===== config.mk =====
export PLATFORM = asap7
export DESIGN_NAME = mem_port_arb_flat
export DESIGN_NICKNAME = d
export VERILOG_FILES = /design/src/rtl/mem_port_arb_if.sv /design/src/rtl/mem_port_arb.sv /design/src/flat_wrapper.sv
export SDC_FILE = /design/constraint.sdc
export NUM_CORES = 1
export LEC_CHECK = 0
export BUFFER_PORTS_ARGS = -buffer_cell BUFx2_ASAP7_75t_R
export CAP_MARGIN = 15
export CORE_MARGIN = 0.5
export CORE_UTILIZATION = 54
export CORNER = TC
export CTS_CLUSTER_DIAMETER = 15
export DETAILED_ROUTE_END_ITERATION = 10
export PLACE_DENSITY = 0.87
export SYNTH_ARGS = -nofsm -noshare
export SYNTH_HDL_FRONTEND = slang
export SYNTH_SLANG_ARGS = --single-unit
export TNS_END_PERCENT = 1

===== constraint.sdc =====
# times in ps, capacitances in fF
create_clock -name clk -period 740 [get_ports clk]
set_input_delay 148 -clock clk [delete_from_list [all_inputs] [get_ports clk]]
set_output_delay 148 -clock clk [all_outputs]
set_load 0.5 [all_outputs]

===== src/rtl/mem_port_arb_if.sv =====
// rtl/mem_port_arb_if.sv - requester and memory bus bundle for mem_port_arb
//
// Purpose: groups the requester-side and memory-side signals of the port
// arbiter into one bundle.
// Modports:
//   slave  - arbiter view: requests and memory read returns in; grants,
//            read routing, memory access and error flag out.
//   master - environment view (engines plus memory model), the mirror image.
interface mem_port_arb_if #(
  parameter int N_REQ  = 4,
  parameter int MEM_AW = 16,
  parameter int MEM_DW = 32
);
  logic [N_REQ-1:0]        req;
  logic [N_REQ-1:0]        req_write;
  logic [N_REQ*MEM_AW-1:0] req_addr;
  logic [N_REQ*MEM_DW-1:0] req_wdata;
  logic [N_REQ-1:0]        gnt;
  logic [N_REQ-1:0]        rd_vld;
  logic [MEM_DW-1:0]       rd_data;
  logic                    mem_req;
  logic                    mem_write;
  logic [MEM_AW-1:0]       mem_addr;
  logic [MEM_DW-1:0]       mem_wdata;
  logic                    mem_rdata_vld;
  logic [MEM_DW-1:0]       mem_rdata;
  logic                    err;

  modport slave (
    input  req, req_write, req_addr, req_wdata, mem_rdata_vld, mem_rdata,
    output gnt, rd_vld, rd_data, mem_req, mem_write, mem_addr, mem_wdata, err
  );

  modport master (
    output req, req_write, req_addr, req_wdata, mem_rdata_vld, mem_rdata,
    input  gnt, rd_vld, rd_data, mem_req, mem_write, mem_addr, mem_wdata, err
  );
endinterface


===== src/rtl/mem_port_arb.sv =====
// rtl/mem_port_arb.sv - round-robin arbiter for one shared memory port
//
// Purpose: grants the memory port to one requester per burst (round robin),
// registers the owner's access onto the memory side, tags issued reads in an
// in-order FIFO and routes returning read data back to the issuer.
// Ports:
//   clk - clock
//   rst - synchronous active-high reset
//   bus - mem_port_arb_if.slave: req/req_write/req_addr/req_wdata in,
//         gnt/rd_vld/rd_data out, mem_req/mem_write/mem_addr/mem_wdata out,
//         mem_rdata_vld/mem_rdata in, err out (sticky stray-return flag)
module mem_port_arb #(
  parameter int N_REQ     = 4,
  parameter int MEM_AW    = 16,
  parameter int MEM_DW    = 32,
  parameter int TAG_DEPTH = 8
) (
  input logic           clk,
  input logic           rst,
  mem_port_arb_if.slave bus
);
  localparam int IW = $clog2(N_REQ);
  localparam int PW = $clog2(TAG_DEPTH);
  localparam int OW = PW + 1;

  typedef enum logic {IDLE, OWN} state_t;

  state_t            state;
  logic [IW-1:0]     own;
  logic [IW-1:0]     last;
  logic [N_REQ-1:0]  gnt_q;

  logic              mem_req_q;
  logic              mem_write_q;
  logic [MEM_AW-1:0] mem_addr_q;
  logic [MEM_DW-1:0] mem_wdata_q;
  logic              err_q;

  logic [IW-1:0]     tag_mem [TAG_DEPTH];
  logic [PW-1:0]     wr_ptr;
  logic [PW-1:0]     rd_ptr;
  logic [OW-1:0]     occ;

  // Returns {found, index}: first set bit of r among the span entries
  // starting at from (modulo N_REQ). Iterating downward lets the lowest
  // offset overwrite the others.
  function automatic logic [IW:0] rr_pick(input logic [N_REQ-1:0] r,
                                          input int from, input int span);
    logic [IW:0] res;
    res = '0;
    for (int i = N_REQ - 1; i >= 0; i--) begin
      if (i < span && r[(from + i) % N_REQ]) begin
        res = {1'b1, IW'((from + i) % N_REQ)};
      end
    end
    return res;
  endfunction

  logic [IW:0] pick_idle;
  logic [IW:0] pick_hand;
  assign pick_idle = rr_pick(bus.req, int'(last) + 1, N_REQ);
  // Handover search skips the releasing owner by covering only N_REQ-1 slots.
  assign pick_hand = rr_pick(bus.req, int'(own) + 1, N_REQ - 1);

  logic issue;
  logic issue_rd;
  logic push;
  logic pop;
  assign issue    = bus.req[own] & gnt_q[own];
  assign issue_rd = issue & ~bus.req_write[own];
  assign push     = mem_req_q & ~mem_write_q;
  assign pop      = bus.mem_rdata_vld & (occ != '0);

  // Stall looks one cycle ahead: next occupancy plus a read issued now, which
  // will sit in the output register next cycle and is pushed a cycle later.
  logic [OW-1:0] occ_nx;
  logic [OW:0]   inflight;
  logic          stall_nx;
  assign occ_nx   = occ + OW'(push) - OW'(pop);
  assign inflight = {1'b0, occ_nx} + (OW+1)'(issue_rd);
  assign stall_nx = inflight >= (OW+1)'(TAG_DEPTH - 1);

  always_ff @(posedge clk) begin
    if (rst) begin
      state <= IDLE;
      own   <= '0;
      last  <= IW'(N_REQ - 1);
      gnt_q <= '0;
    end else begin
      case (state)
        IDLE: begin
          if (pick_idle[IW]) begin
            state <= OWN;
            own   <= pick_idle[IW-1:0];
            gnt_q <= stall_nx ? '0 : (N_REQ'(1) << pick_idle[IW-1:0]);
          end else begin
            gnt_q <= '0;
          end
        end
        OWN: begin
          if (bus.req[own]) begin
            gnt_q <= stall_nx ? '0 : (N_REQ'(1) << own);
          end else begin
            last <= own;
            if (pick_hand[IW]) begin
              own   <= pick_hand[IW-1:0];
              gnt_q <= stall_nx ? '0 : (N_REQ'(1) << pick_hand[IW-1:0]);
            end else begin
              state <= IDLE;
              gnt_q <= '0;
            end
          end
        end
        default: begin
          state <= IDLE;
          gnt_q <= '0;
        end
      endcase
    end
  end

  // Issue register: memory side holds its last access when nothing issues.
  always_ff @(posedge clk) begin
    if (rst) begin
      mem_req_q   <= 1'b0;
      mem_write_q <= 1'b0;
      mem_addr_q  <= '0;
      mem_wdata_q <= '0;
    end else begin
      mem_req_q <= issue;
      if (issue) begin
        mem_write_q <= bus.req_write[own];
        mem_addr_q  <= bus.req_addr[own*MEM_AW +: MEM_AW];
        mem_wdata_q <= bus.req_wdata[own*MEM_DW +: MEM_DW];
      end
    end
  end

  // Read-tag FIFO; the push tag is the current owner, which cannot have
  // changed since the issuing cycle because handover needs an idle cycle.
  always_ff @(posedge clk) begin
    if (push) begin
      tag_mem[wr_ptr] <= own;
    end
  end

  always_ff @(posedge clk) begin
    if (rst) begin
      wr_ptr <= '0;
      rd_ptr <= '0;
      occ    <= '0;
      err_q  <= 1'b0;
    end else begin
      if (push) wr_ptr <= wr_ptr + 1'b1;
      if (pop)  rd_ptr <= rd_ptr + 1'b1;
      occ <= occ_nx;
      if (bus.mem_rdata_vld && occ == '0) err_q <= 1'b1;
    end
  end

  assign bus.gnt       = gnt_q;
  assign bus.rd_vld    = pop ? (N_REQ'(1) << tag_mem[rd_ptr]) : '0;
  assign bus.rd_data   = bus.mem_rdata;
  assign bus.mem_req   = mem_req_q;
  assign bus.mem_write = mem_write_q;
  assign bus.mem_addr  = mem_addr_q;
  assign bus.mem_wdata = mem_wdata_q;
  assign bus.err       = err_q;
endmodule

===== src/flat_wrapper.sv =====
// flat-port wrapper written by rule: the top's interface ports become plain ports
module mem_port_arb_flat 
#(
  parameter int N_REQ     = 4,
  parameter int MEM_AW    = 16,
  parameter int MEM_DW    = 32,
  parameter int TAG_DEPTH = 8
)
  (clk, rst, bus_req, bus_req_write, bus_req_addr, bus_req_wdata, bus_mem_rdata_vld, bus_mem_rdata, bus_gnt, bus_rd_vld, bus_rd_data, bus_mem_req, bus_mem_write, bus_mem_addr, bus_mem_wdata, bus_err);
  mem_port_arb_if #(.N_REQ(N_REQ), .MEM_AW(MEM_AW), .MEM_DW(MEM_DW)) bus_i ();
  input logic clk;
  input logic rst;
  input wire logic [$bits(bus_i.req)-1:0] bus_req;
  input wire logic [$bits(bus_i.req_write)-1:0] bus_req_write;
  input wire logic [$bits(bus_i.req_addr)-1:0] bus_req_addr;
  input wire logic [$bits(bus_i.req_wdata)-1:0] bus_req_wdata;
  input wire logic [$bits(bus_i.mem_rdata_vld)-1:0] bus_mem_rdata_vld;
  input wire logic [$bits(bus_i.mem_rdata)-1:0] bus_mem_rdata;
  output wire logic [$bits(bus_i.gnt)-1:0] bus_gnt;
  output wire logic [$bits(bus_i.rd_vld)-1:0] bus_rd_vld;
  output wire logic [$bits(bus_i.rd_data)-1:0] bus_rd_data;
  output wire logic [$bits(bus_i.mem_req)-1:0] bus_mem_req;
  output wire logic [$bits(bus_i.mem_write)-1:0] bus_mem_write;
  output wire logic [$bits(bus_i.mem_addr)-1:0] bus_mem_addr;
  output wire logic [$bits(bus_i.mem_wdata)-1:0] bus_mem_wdata;
  output wire logic [$bits(bus_i.err)-1:0] bus_err;
  assign bus_i.req = bus_req;
  assign bus_i.req_write = bus_req_write;
  assign bus_i.req_addr = bus_req_addr;
  assign bus_i.req_wdata = bus_req_wdata;
  assign bus_i.mem_rdata_vld = bus_mem_rdata_vld;
  assign bus_i.mem_rdata = bus_mem_rdata;
  assign bus_gnt = bus_i.gnt;
  assign bus_rd_vld = bus_i.rd_vld;
  assign bus_rd_data = bus_i.rd_data;
  assign bus_mem_req = bus_i.mem_req;
  assign bus_mem_write = bus_i.mem_write;
  assign bus_mem_addr = bus_i.mem_addr;
  assign bus_mem_wdata = bus_i.mem_wdata;
  assign bus_err = bus_i.err;
  mem_port_arb #(.N_REQ(N_REQ), .MEM_AW(MEM_AW), .MEM_DW(MEM_DW), .TAG_DEPTH(TAG_DEPTH)) u_core (.clk(clk), .rst(rst), .bus(bus_i));
endmodule

---- Word-level counts from Yosys, hierarchy flattened ----
Memories as Yosys holds them, arrays and structs flattened. A register that Yosys moved wholly into a read port is not among the register bits.
Cells that the tools add are included.
storage, ports and cells
  register bits after elaboration ......... 70
  latch bits .............................. 0
  bits in writable memories ............... 16
  ROM bits ................................ 0
  logic and storage cells ................. 124
  memories kept ........................... 1
operators by class
  $add $sub $neg .......................... 12
  multipliers ............................. 0
  div/mod/pow operators ................... 0
  $lt $le $gt $ge ......................... 9
  eq/ne operators ......................... 3
  shifts and indexed selects .............. 6
  mux-type cells .......................... 54
  bitwise gates (word level) .............. 15
  reductions and logical operators ........ 12
memories
  memory          words  width  rd ports  clocked after memory_dff  write ports  RTL line            RTL
  u_core.tag_mem  8      2      1         1                         1            mem_port_arb.sv:39  logic [IW-1:0] tag_mem [TAG_DEPTH];
operator list
  operator               number
  $shiftx 128x8->32      1
  $add 32x3->32 const B  3
  $add 32x2->32 const B  2
  $shiftx 64x7->16       1
  $lt 3x4->1 const B     7
  $mux 4                 7
  $mux 3                 9
  $mux 1                 22
  $bmux 1 s2             10
  $shl 1x2->4 const A    4
  $reduce_or 2->1        7
  $and 1x1->1            9
  $pmux 4 s2             1
  $add 2x1->3 const B    2
  $add 3x1->3 const B    2
  $mux 2                 3
  $add 4x1->5            1
  $ge 5x3->1 const B     1
  $add 4x1->4            1
  $logic_not 4->1        1
  $ne 2x2->1 const B     2
  $not 1->1              4
  $pmux 2 s2             1
  $reduce_bool 4->1      1
  8 further kinds        9

---- Longest topological paths before layout ----
Gate-level depths: netlist of run 1.
  depth after elaboration ................. 15
  depth in mapped cells ................... 10
  gate-level depth less buffers ........... 10

---- Worst setup path after synthesis of run 1 ----
Ideal clock, no wire load.
  path type ............................... input-to-reg
  start ................................... input port bus_mem_rdata_vld
  end ..................................... register u_core.gnt_q[1], in the netlist u_core.bus.gnt[1]
  setup time .............................. 21.0 ps
  arrival time ............................ 405.0 ps
  required time ........................... 719.0 ps
  slack ................................... 314.0 ps
  stages on the path ...................... 10
  path through ............................ XOR2x2 > AO21x1 > OR2x2 > FAx1 > XNOR2x2 > XNOR2x2 > AND2x2 > AND2x2 > AO221x1 > AOI21x1
between the ends
  longest elaborated chain between the ends .. 8
  elaborated cells on any way between the ends .. 11
  those cells by class .................... add/sub: 2; order compare: 1; mux: 7; bitwise: 1
ends and longest elaborated chain
  what                  RTL line             RTL
  start, declared       flat_wrapper.sv:17   input wire logic [$bits(bus_i.mem_rdata_vld)-1:0] bus_mem_rdata_vld;
  $and 1x1->1 (*)       mem_port_arb.sv:72   assign pop = bus.mem_rdata_vld & (occ != '0);
  $sub 4x1->4 (*)       mem_port_arb.sv:79   assign occ_nx = occ + OW'(push) - OW'(pop);
  $add 4x1->5 (*)       mem_port_arb.sv:80   assign inflight = {1'b0, occ_nx} + (OW+1)'(issue_rd);
  $ge 5x3->1 (*)        mem_port_arb.sv:81   assign stall_nx = inflight >= (OW+1)'(TAG_DEPTH - 1);
  $mux 4                mem_port_arb.sv:107  gnt_q <= stall_nx ? '0 : (N_REQ'(1) << pick_hand[IW-1:0]);
  $mux 4                mem_port_arb.sv:105  if (pick_hand[IW]) begin
  $mux 4                mem_port_arb.sv:101  if (bus.req[own]) begin
  $pmux 4 s2 (*)        mem_port_arb.sv:90   case (state)
  end signal, assigned  mem_port_arb.sv:95   gnt_q <= stall_nx ? '0 : (N_REQ'(1) << pick_idle[IW-1:0]);
  end signal, assigned  mem_port_arb.sv:102  gnt_q <= stall_nx ? '0 : (N_REQ'(1) << own);
  end signal, assigned  mem_port_arb.sv:107
  end, declared         mem_port_arb.sv:31   logic [N_REQ-1:0] gnt_q;
Every way passes the cells marked *; elsewhere a longest branch is shown, timed or not.
A chain may end at the register's enable or synchronous reset.

---- Worst setup path in the final report of run 1 ----
  start ................................... register u_core.own[1]
  end ..................................... register u_core.mem_wdata_q[23], in the netlist u_core.bus.mem_wdata[23]
between the ends
  longest elaborated chain between the ends .. 3
  elaborated cells on any way between the ends .. 6
  those cells by class .................... shift: 1; mux: 4; bitwise: 1
ends and longest elaborated chain
  what                                                       RTL line             RTL
  start, declared                                            mem_port_arb.sv:29   logic [IW-1:0] own;
  start signal, assigned                                     mem_port_arb.sv:94   own <= pick_idle[IW-1:0];
  start signal, assigned                                     mem_port_arb.sv:106  own <= pick_hand[IW-1:0];
  branches (longest 3 deep; another with $shiftx 128x8->32)  --
  end signal, assigned                                       mem_port_arb.sv:134  mem_wdata_q <= bus.req_wdata[own*MEM_DW +: MEM_DW];
  end, declared                                              mem_port_arb.sv:36   logic [MEM_DW-1:0] mem_wdata_q;
Parallel ways; which one is timed is not known. The select of a mux whose other input is x is not followed.

==> results of run 1 <==
-- cell type report --
cell class | count | area, sq um | share of cell area
Inverter | 181 | 7.95 | 0.0720
Clock inverter | 4 | 0.335 | 0.00304
Clock buffer | 12 | 1.91 | 0.0173
Sequential cell | 89 | 26.0 | 0.236
Tap cell | 96 | 2.80 | 0.0254
Multi-Input combinational cell | 487 | 51.0 | 0.462
Timing Repair Buffer | 266 | 20.3 | 0.184
-- registers in the layout (all words and copies together), names as in the netlist, named ones only --
name,count
u_core.bus.mem_wdata,32
u_core.occ,4
u_core.bus.mem_write,1
u_core.bus.mem_req,1
u_core.last,2
u_core.bus.mem_addr,16
u_core.rd_ptr,3
u_core.wr_ptr,3
u_core.bus.gnt,4
u_core.tag_mem,16
u_core.bus.err,1
u_core.state,1
u_core.own,2
-- stage by stage --
stage                     utilization  area [sq um]
after detailed placement        0.633           107
after global placement          0.633           107
after CTS                       0.647           109
final                           0.652           110
after global routing            0.652           110
after floorplan                     -          93.0
-- synth_stat cells --
cell type / count
NAND2x1: 140
AND4x1: 7
BUFx2: 74
AO32x1: 1
OR3x1: 18
AOI21x1: 4
OA222x2: 2
AOI221x1: 2
AOI211x1: 1
BUFx4f: 1
DFFHQNx1: 89
OA21x2: 29
OR5x1: 1
OR2x2: 7
BUFx12f: 4
AND2x2: 18
XNOR2x2: 4
INVx1: 181
BUFx3: 12
AO221x1: 2
NOR2x1: 6
XOR2x2: 2
AO211x2: 1
BUFx6f: 3
AO21x1: 13
OAI21x1: 52
OR4x1: 3
AND3x1: 11
OA211x2: 158
NOR3x1: 1
NOR2x2: 1
OAI22x1: 1
NAND3x1: 1
FAx1: 1
-- layer usage --
metal	part of all wire	GRT usage	up-vias
M3	0.47	0.230	528
M7	0	0	-
M2	0.34	0.256	3844
M6	0.0098	0.0140	0
M4	0.13	0.0693	167
M5	0.055	0.0426	40
M1	-	-	3142
-- where the power goes --
| part | switching (mW) | internal (mW) | total, mW |
|---|---|---|---|
| registers | 0.0195 | 0.182 | 0.202 |
| logic | 0.109 | 0.124 | 0.233 |
| clock network | 0.0521 | 0.0538 | 0.106 |
| total | 0.180 | 0.360 | 0.540 |
-- cells by family (layout without fill, tap and decap cells) --
| group | count (synthesis) | count (layout) | share of synthesized area |
|---|---|---|---|
| AO/OA/AOI/OAI | 266 | 266 | 0.331 |
| AND/OR/NAND/NOR | 214 | 214 | 0.205 |
| flip-flops | 89 | 89 | 0.279 |
| buffers and inverters | 275 | 463 | 0.172 |
| adder cells (fa/ha/maj) | 1 | 1 | 0.00220 |
| XOR/XNOR | 6 | 6 | 0.0104 |
-- how the worst max path moves through the flow --
stage | startpoint | endpoint | slack, ps | cells after the start
final | u_core.own[1] | u_core.bus.mem_wdata[23] | 216 | 7
after global routing | u_core.own[1] | u_core.bus.mem_wdata[23] | 214 | 7
after CTS | u_core.own[1] | u_core.bus.mem_addr[4] | 240 | 7
after detailed placement | bus_req[3] | u_core.bus.mem_addr[4] | 230 | 8
after global placement | bus_req[3] | u_core.bus.mem_addr[2] | 239 | 8
after floorplan | bus_mem_rdata_vld | u_core.bus.gnt[1] | 314 | 10
-- critical path, delay by kind of cell (launching register included) --
| family | cells | cell delay [ps] |
|---|---|---|
| buffers and inverters | 1 | 68 |
| and+or+nand+nor | 1 | 40 |
| DFF | 1 | 146 |
| AOI/OAI and AO/OA | 5 | 211 |
==> results.sh, run 1 <==
export IMPL_status="finished, final reports clean"
export IMPL_synth_seq_area_share=0.279
export IMPL_gp_congestion=0.584
export IMPL_cts_root_buf="BUFx4"
export IMPL_fill_cells=918
export IMPL_io_pins=326
export IMPL_postCtsSetupBuffers=0
export IMPL_wl_m2_um=684
export IMPL_hold_viol_final=0
export IMPL_max_vdd_ir_drop_uv=1520
export IMPL_timing_rr_end="u_core.bus.mem_wdata[23]"
export IMPL_drt_wl_total_mm=2.04
export IMPL_final_common_cell="BUFx2"
export IMPL_die_area_sq_um=199
export IMPL_vias_per_cell=6.80
export IMPL_slew_headroom=0.249
export IMPL_p_total_uw=541
export IMPL_tns_ps=0
export IMPL_rrSetupSlack_ps=216
export IMPL_min_period_over_period=0.708
export IMPL_layout_min_cycle_time_ps=524
export IMPL_grtUsageTotal=0.123
export IMPL_grt_pass1_vias=7231
export IMPL_finClkSkew_ps=4.70
export IMPL_nNetsFinal=1270
export IMPL_crit_chain="NOR2x2 -> AO211x2 -> OAI21x1 -> OA21x2 -> BUFx10 -> OAI21x1 -> OA211x2"
export IMPL_cts_buffers=9
export IMPL_initial_core_util=0.549
export IMPL_drtAntennaViolNets=0
export IMPL_wl_per_cell_um=1.79
export IMPL_synth_avg_cell_area_sq_um=0.109
export IMPL_synth_area_sq_um=93.0
export IMPL_dr_pass1_iters=4
export IMPL_timing_rr_start="u_core.own[1]"
export IMPL_layout_common_cells="BUFx2 (261), INVx1 (179), OA211x2 (158), NAND2x1 (140), DFFHQNx1 (87)"
export IMPL_hold_path_cell_count=2
export IMPL_whs_endpoint="u_core.tag_mem[1][0]"
export IMPL_p_leak_nw=97.8
export IMPL_clk_pin_slew_worst_paths_ps=29
export IMPL_grt_max_degree=155
export IMPL_grt_pass1_wl_mm=3.16
export IMPL_cts_hold_buffers=0
export IMPL_hp_class="reg2reg"
export IMPL_pre_cts_ws_ps=230
export IMPL_vias=7721
export IMPL_syn_inst=851
export IMPL_layout_drive_gt1_share=0.489
export IMPL_rows=48
export IMPL_power_density_nw_per_um2=4900
export IMPL_rsz0062_at_grt="false"
export IMPL_worst_slew_pin_transition_ps=240
export IMPL_grt_overflow=0
export IMPL_crit_top_cell="OAI21x1"
export IMPL_crit_path_max_incr_delay_ps=146
export IMPL_ff2ff_path_depth=7
export IMPL_cp_max_fo=64
export IMPL_ctsHtreeMaxLevel=3
export IMPL_syn2layout_area_growth_pct=18.7
export IMPL_dp_cells=1117
export IMPL_required_ps=801
export IMPL_tritoncts="done"
export IMPL_cts_sinks=89
export IMPL_die_height_um=14.1
export IMPL_cts_max_path_buffers=2
export IMPL_worst_slack_ps=216
export IMPL_fin_cells=1135
export IMPL_maxCapViolCount=0
export IMPL_slowest_stage="DFFHQNx3"
export IMPL_criticalPathCategory="reg2reg"
export IMPL_m4_length_um=270
export IMPL_ys_warn_count=1
export IMPL_clkLatencyLatePin_ps=66
export IMPL_fmax_mhz=1910
export IMPL_die_w_um=14.1
export IMPL_drv_slew=0
export IMPL_drc=0
export IMPL_io_buffer_count=261
export IMPL_whs_ps=65.1
export IMPL_post_dp_hpwl_mm=1.55
export IMPL_insertedDiodeCount=0
export IMPL_start_kind="flop"
export IMPL_worst_setup_path_end_kind="flop"
export IMPL_cts_resized=0
export IMPL_drt_iter0_markers=170
export IMPL_synth_seq_cells=89
export IMPL_synth_area_leaders="DFFHQNx1 (28%), OA211x2 (20%), NAND2x1 (13%)"
export IMPL_synth_cell_types=34
export IMPL_synth_fp_nets=1087
export IMPL_yosys_area_top_type="DFFHQNx1"
export IMPL_critical_path_arrival_ps=584
export IMPL_placeableCoreArea_sq_um=169
export IMPL_netlist_area_leader_share=0.279
export IMPL_finalSetupViolCount=0
export IMPL_hp_start="u_core.tag_mem[1][0]"
export IMPL_m3_length_um=948
Note: power is estimated with default switching activity, not from simulation.
==> run 2, diff against run 1 <==
Settings changed: CORE_UTILIZATION 54 to 50, PLACE_DENSITY 0.87 to 0.81.
Clock period 740 ps to 530 ps, I/O delays scaled along.
==> results.sh, run 2 (same netlist as run 1, synthesis figures left out) <==
export IMPL_status="finished, final reports clean"
export IMPL_cts_resized=0
export IMPL_cts_hold_buffers=0
export IMPL_whs_endpoint="u_core.occ[3]"
export IMPL_die_w_um=14.6
export IMPL_final_common_cell="BUFx2"
export IMPL_drc=0
export IMPL_nNetsFinal=1274
export IMPL_fmax_mhz=2300
export IMPL_io_buffer_count=261
export IMPL_max_vdd_ir_drop_uv=1720
export IMPL_wl_per_cell_um=1.79
export IMPL_clkLatencyLatePin_ps=65
export IMPL_power_density_nw_per_um2=6520
export IMPL_hold_viol_final=0
export IMPL_cts_buffers=9
export IMPL_post_dp_hpwl_mm=1.58
export IMPL_largest_register_ffs=32
export IMPL_ctsHtreeMaxLevel=3
export IMPL_drt_iter0_markers=153
export IMPL_dp_cells=1127
export IMPL_gp_congestion=0.560
export IMPL_slew_headroom=0.272
export IMPL_grt_max_degree=113
export IMPL_grtUsageTotal=0.116
export IMPL_dr_pass1_iters=2
export IMPL_hold_path_cell_count=2
export IMPL_criticalPathCategory="reg2out"
export IMPL_die_area_sq_um=214
export IMPL_drtAntennaViolNets=0
export IMPL_tns_ps=0
export IMPL_hp_class="in2reg"
export IMPL_layout_drive_gt1_share=0.490
export IMPL_crit_buf_inv=1
export IMPL_worst_setup_path_end_kind="primary output"
export IMPL_syn2layout_area_growth_pct=17.7
export IMPL_die_height_um=14.6
export IMPL_clk_pin_slew_worst_paths_ps=26
export IMPL_ff2ff_path_depth=7
export IMPL_drt_wl_total_mm=2.04
export IMPL_finalSetupViolCount=0
export IMPL_cts_max_path_buffers=2
export IMPL_insertedDiodeCount=0
export IMPL_timing_rr_start="u_core.own[0]"
export IMPL_cp_max_fo=16
export IMPL_p_leak_nw=95.3
export IMPL_cts_sinks=89
export IMPL_min_period_over_period=0.821
export IMPL_crit_chain="NAND2x1 -> OA211x2 -> OR3x1 -> AND2x2 -> AND2x2 -> BUFx2"
export IMPL_critical_path_arrival_ps=329
export IMPL_initial_core_util=0.508
export IMPL_maxCapViolCount=0
export IMPL_cp_top_family="flip-flops"
export IMPL_cts_root_buf="BUFx4"
export IMPL_rows=50
export IMPL_tritoncts="done"
export IMPL_vias=7670
export IMPL_grt_pass1_wl_mm=3.24
export IMPL_hp_start="rst"
export IMPL_timing_rr_end="u_core.bus.mem_addr[7]"
export IMPL_slowest_stage="DFFHQNx1"
export IMPL_grt_pass1_vias=7289
export IMPL_p_total_uw=713
export IMPL_rsz0062_at_grt="false"
export IMPL_start_kind="flop"
export IMPL_fin_cells=1142
export IMPL_rrSetupSlack_ps=117
export IMPL_final_area_sq_um=109
export IMPL_io_pins=326
export IMPL_crit_top_cell="AND2x2"
export IMPL_layout_min_cycle_time_ps=435
export IMPL_crit_path_max_incr_delay_ps=108
export IMPL_placement_cell_area_sq_um=108
export IMPL_postCtsSetupBuffers=0
export IMPL_fill_cells=1028
export IMPL_vias_per_cell=6.72
export IMPL_placeableCoreArea_sq_um=183
export IMPL_drv_slew=0
export IMPL_required_ps=424
export IMPL_grt_overflow=0
export IMPL_worst_slew_pin_transition_ps=233
export IMPL_finClkSkew_ps=4.06
export IMPL_layout_common_cells="BUFx2 (263), INVx1 (179), OA211x2 (158), NAND2x1 (140), DFFHQNx1 (87)"
-- run 2: changes by cell type in the layout (fill, tap and decap cells not counted), sizes merged --
cell  previous run  this run
BUF            278       283
INV            185       183
-- run 2: worst reg2reg max path: stages (launching register included) --
cell and delay, ps:
DFFHQNx2 100, BUFx3 53, AO211x2 37, OAI21x1 11, OA21x2 59, BUFx10 55
OAI21x1 54, OA211x2 40
-- run 2: cell type report --
type / instances / area (sq um) / area share
Inverter: 181 / 7.95 / 0.0726
Sequential cell: 89 / 26.0 / 0.238
Clock buffer: 13 / 1.39 / 0.0127
Clock inverter: 2 / 0.146 / 0.00133
Tap cell: 100 / 2.92 / 0.0266
Timing Repair Buffer: 270 / 20.0 / 0.183
Multi-Input combinational cell: 487 / 51.0 / 0.466
-- run 2: stage by stage --
stage / setup slack [ps] / hold WS (ps) / util
after global routing: 76.8 / 55.0 / 0.598
after CTS: 90.7 / 56.3 / 0.598
after global placement: 110 / 66.3 / 0.590
final: 94.8 / 57.6 / 0.598
after floorplan: 146 / 64.1 / -
after detailed placement: 107 / 66.5 / 0.590
-- run 2: worst max-delay path by stage --
stage                 startpoint                 to  slack [ps]  cells past startpoint
6_report                    flop      bus_rd_vld[3]          95                      6
5_1_grt                     flop      bus_rd_vld[3]          77                      6
4_1_cts                     flop      bus_rd_vld[3]          91                      6
3_3_place_gp   bus_mem_rdata_vld  u_core.bus.gnt[3]         110                     11
2_1_floorplan  bus_mem_rdata_vld  u_core.bus.gnt[1]         146                     10
3_5_place_dp   bus_mem_rdata_vld  u_core.bus.gnt[1]         107                     11
-- run 2: per-layer routing --
| metal | share of wire | wire, um | vias up | track usage |
|---|---|---|---|---|
| M1 | - | - | 3149 | - |
| M2 | 0.35 | 708 | 3794 | 0.238 |
| M3 | 0.46 | 936 | 506 | 0.221 |
| M4 | 0.13 | 274 | 181 | 0.0699 |
| M5 | 0.053 | 108 | 38 | 0.0385 |
| M6 | 0.0069 | 14 | 2 | 0.00957 |
| M7 | 0 | 0 | - | 0 |
-- run 2: power breakdown --
group	internal (mW)	switching, mW	total [mW]
logic	0.168	0.154	0.322
clock network	0.0472	0.0659	0.113
registers	0.255	0.0239	0.279
total	0.470	0.243	0.713
==> run 3, diff against run 2 <==
Settings changed: ABC_AREA set to 1, CORE_UTILIZATION 50 to 44, PLACE_DENSITY 0.81 to 0.77.
Clock period 530 ps to 390 ps, I/O delays scaled along.
==> results.sh, run 3 <==
export IMPL_ctsHtreeMaxLevel=3
export IMPL_grt_max_degree=50
export IMPL_timing_rr_end="u_core.bus.mem_wdata[0]"
export IMPL_synth_cell_types=30
export IMPL_synth_seq_cells=89
export IMPL_whs_ps=42.9
export IMPL_rsz0062_at_grt="false"
export IMPL_hp_start="rst"
export IMPL_synth_seq_area_share=0.296
export IMPL_hold_viol_final=0
export IMPL_synth_avg_cell_area_sq_um=0.117
export IMPL_tns_ps=0
export IMPL_vias=7279
export IMPL_start_kind="flop"
export IMPL_synth_area_leaders="DFFHQNx1 (30%), AO22x1 (14%), NAND2x1 (8.3%)"
export IMPL_whs_endpoint="u_core.occ[3]"
export IMPL_crit_chain="BUFx3 -> AO21x1 -> AO21x1 -> AND2x2 -> OA21x2 -> INVx1 -> NOR2x1 -> BUFx2"
export IMPL_vias_per_cell=6.79
export IMPL_worst_slack_ps=17.0
export IMPL_wl_per_cell_um=1.97
export IMPL_layout_drive_gt1_share=0.384
export IMPL_tritoncts="done"
export IMPL_syn_inst=750
export IMPL_yosys_top_cells_count="AO22x1 (96), INVx1 (92), DFFHQNx1 (89), NAND2x1 (83), BUFx2 (65)"
export IMPL_synth_fp_nets=986
export IMPL_cts_root_buf="BUFx4"
export IMPL_cp_top_family="compound AO/OA/AOI/OAI gates"
export IMPL_hold_path_cell_count=2
export IMPL_cts_hold_buffers=0
export IMPL_synth_area_sq_um=87.6
export IMPL_die_w_um=15.1
export IMPL_gp_congestion=0.601
export IMPL_netlist_area_leader_share=0.296
export IMPL_io_pins=326
export IMPL_wl_m2_um=761
export IMPL_layout_min_cycle_time_ps=373
export IMPL_clkLatencyLatePin_ps=65
export IMPL_fmax_mhz=2680
export IMPL_cp_max_fo=8
export IMPL_fin_util=0.541
export IMPL_placeableCoreArea_sq_um=197
export IMPL_crit_path_max_incr_delay_ps=60
export IMPL_slowest_stage="DFFHQNx1"
export IMPL_p_leak_nw=92.7
export IMPL_drv_slew=0
export IMPL_worst_slew_pin_transition_ps=129
export IMPL_grtUsageTotal=0.113
export IMPL_pre_cts_ws_ps=40.0
export IMPL_finalSetupViolCount=0
export IMPL_final_common_cell="BUFx2"
export IMPL_drt_wl_total_mm=2.11
export IMPL_initial_core_util=0.444
export IMPL_yosys_most_used_dff="DFFHQNx1"
export IMPL_max_vdd_ir_drop_uv=3200
export IMPL_dr_pass1_iters=2
export IMPL_status="finished, final reports clean"
export IMPL_die_area_sq_um=228
export IMPL_ff2ff_path_depth=9
export IMPL_syn2layout_area_growth_pct=21.8
export IMPL_power_density_nw_per_um2=12700
export IMPL_min_period_over_period=0.956
export IMPL_layout_common_cells="BUFx2 (264), AO22x1 (96), INVx1 (90), DFFHQNx1 (89), NAND2x1 (83)"
export IMPL_required_ps=312
export IMPL_crit_top_cell="AO21x1"
export IMPL_rows=52
export IMPL_cts_buffers=9
export IMPL_crit_buf_inv=3
export IMPL_clk_pin_slew_worst_paths_ps=26
export IMPL_m3_length_um=948
export IMPL_finClkSkew_ps=4.11
export IMPL_cts_max_path_buffers=2
export IMPL_yosys_area_top_type="DFFHQNx1"
export IMPL_hp_class="in2reg"
export IMPL_grt_overflow=0
export IMPL_drtAntennaViolNets=0
export IMPL_yosysMostFrequentCell="AO22x1"
export IMPL_worst_setup_path_end_kind="primary output"
export IMPL_grt_pass1_vias=7118
export IMPL_rrSetupSlack_ps=40
export IMPL_async_flop_share=0
export IMPL_grt_pass1_wl_mm=3.30
export IMPL_top_layer="M6"
export IMPL_insertedDiodeCount=0
export IMPL_maxCapViolCount=0
export IMPL_criticalPathCategory="reg2out"
export IMPL_timing_rr_start="u_core.own[0]"
export IMPL_ys_warn_count=1
export IMPL_critical_path_arrival_ps=295
export IMPL_slew_headroom=0.596
export IMPL_drc=0
export IMPL_die_height_um=15.1
export IMPL_nNetsFinal=1199
export IMPL_post_dp_hpwl_mm=1.64
export IMPL_largest_register_ffs=32
export IMPL_io_buffer_count=261
export IMPL_drt_iter0_markers=124
export IMPL_cts_sinks=89
export IMPL_m4_length_um=259
-- run 3: where the power goes --
part           internal, mW  switching [mW]
registers             0.376          0.0446
clock network        0.0945          0.0888
logic                 0.345           0.406
total                 0.815           0.540
-- run 3: cell type report --
type / count / area (sq um)
clock buffers: 16 / 2.01
fillers: 1100 / 90.5
inverters: 96 / 4.34
multi-input cells: 489 / 50.4
flip-flops and latches: 89 / 26.0
well taps: 104 / 3.03
repair buffers: 278 / 20.9
-- run 3: stage by stage --
stage / instances / area (sq um) / total power [mW]
floorplan: 750 / 87.6 / 1.07
global placement: 1055 / 105 / 1.18
detailed placement: 1055 / 105 / 1.18
CTS: 1071 / 107 / 1.36
global route: 1072 / 107 / 1.41
finish: 1072 / 107 / 1.35
-- run 3: logic make-up after synthesis --
kind of cell / count (synthesis) / share of synthesized area
adder cells (fa/ha/maj): 1 / 0.00233
AO/OA/AOI/OAI: 201 / 0.268
XOR/XNOR: 7 / 0.0128
AND/OR/NAND/NOR: 280 / 0.292
buffers and inverters: 172 / 0.128
flip-flops: 89 / 0.296
-- run 3: repair_timing --
| action | in CTS | in global routing |
|---|---|---|
| endpoints found under the setup margin | 0 | 2 |
| gates resized for setup | 0 | 1 |
| setup buffers | 0 | 1 |
-- run 3: worst reg2reg max path, stage by stage, from the launching register on --
cell and delay (ps):
DFFHQNx1 56, BUFx3 38, NAND2x1 36, AOI21x1 22, NOR2x2 28, NOR2x2 24, INVx3 36, BUFx3 51
OR3x1 20, AND3x2 26
-- run 3: worst max-delay path by stage --
stage	startpoint	end	cells past startpoint	slack, ps
finish	flop	bus_rd_vld[1]	8	17
global route	flop	bus_rd_vld[0]	8	3
CTS	flop	bus_rd_vld[1]	8	5
detailed placement	bus_mem_rdata_vld	u_core.bus.gnt[0]	10	40
global placement	bus_mem_rdata_vld	u_core.bus.gnt[1]	10	44
floorplan	u_core.occ[0]	u_core.bus.gnt[0]	10	65
-- run 3: metal layers --
| metal | vias to the layer above | track usage |
|---|---|---|
| M7 | - | 0 |
| M6 | 0 | 0.00403 |
| M5 | 24 | 0.0432 |
| M4 | 197 | 0.0420 |
| M3 | 465 | 0.218 |
| M2 | 3666 | 0.246 |
| M1 | 2927 | - |
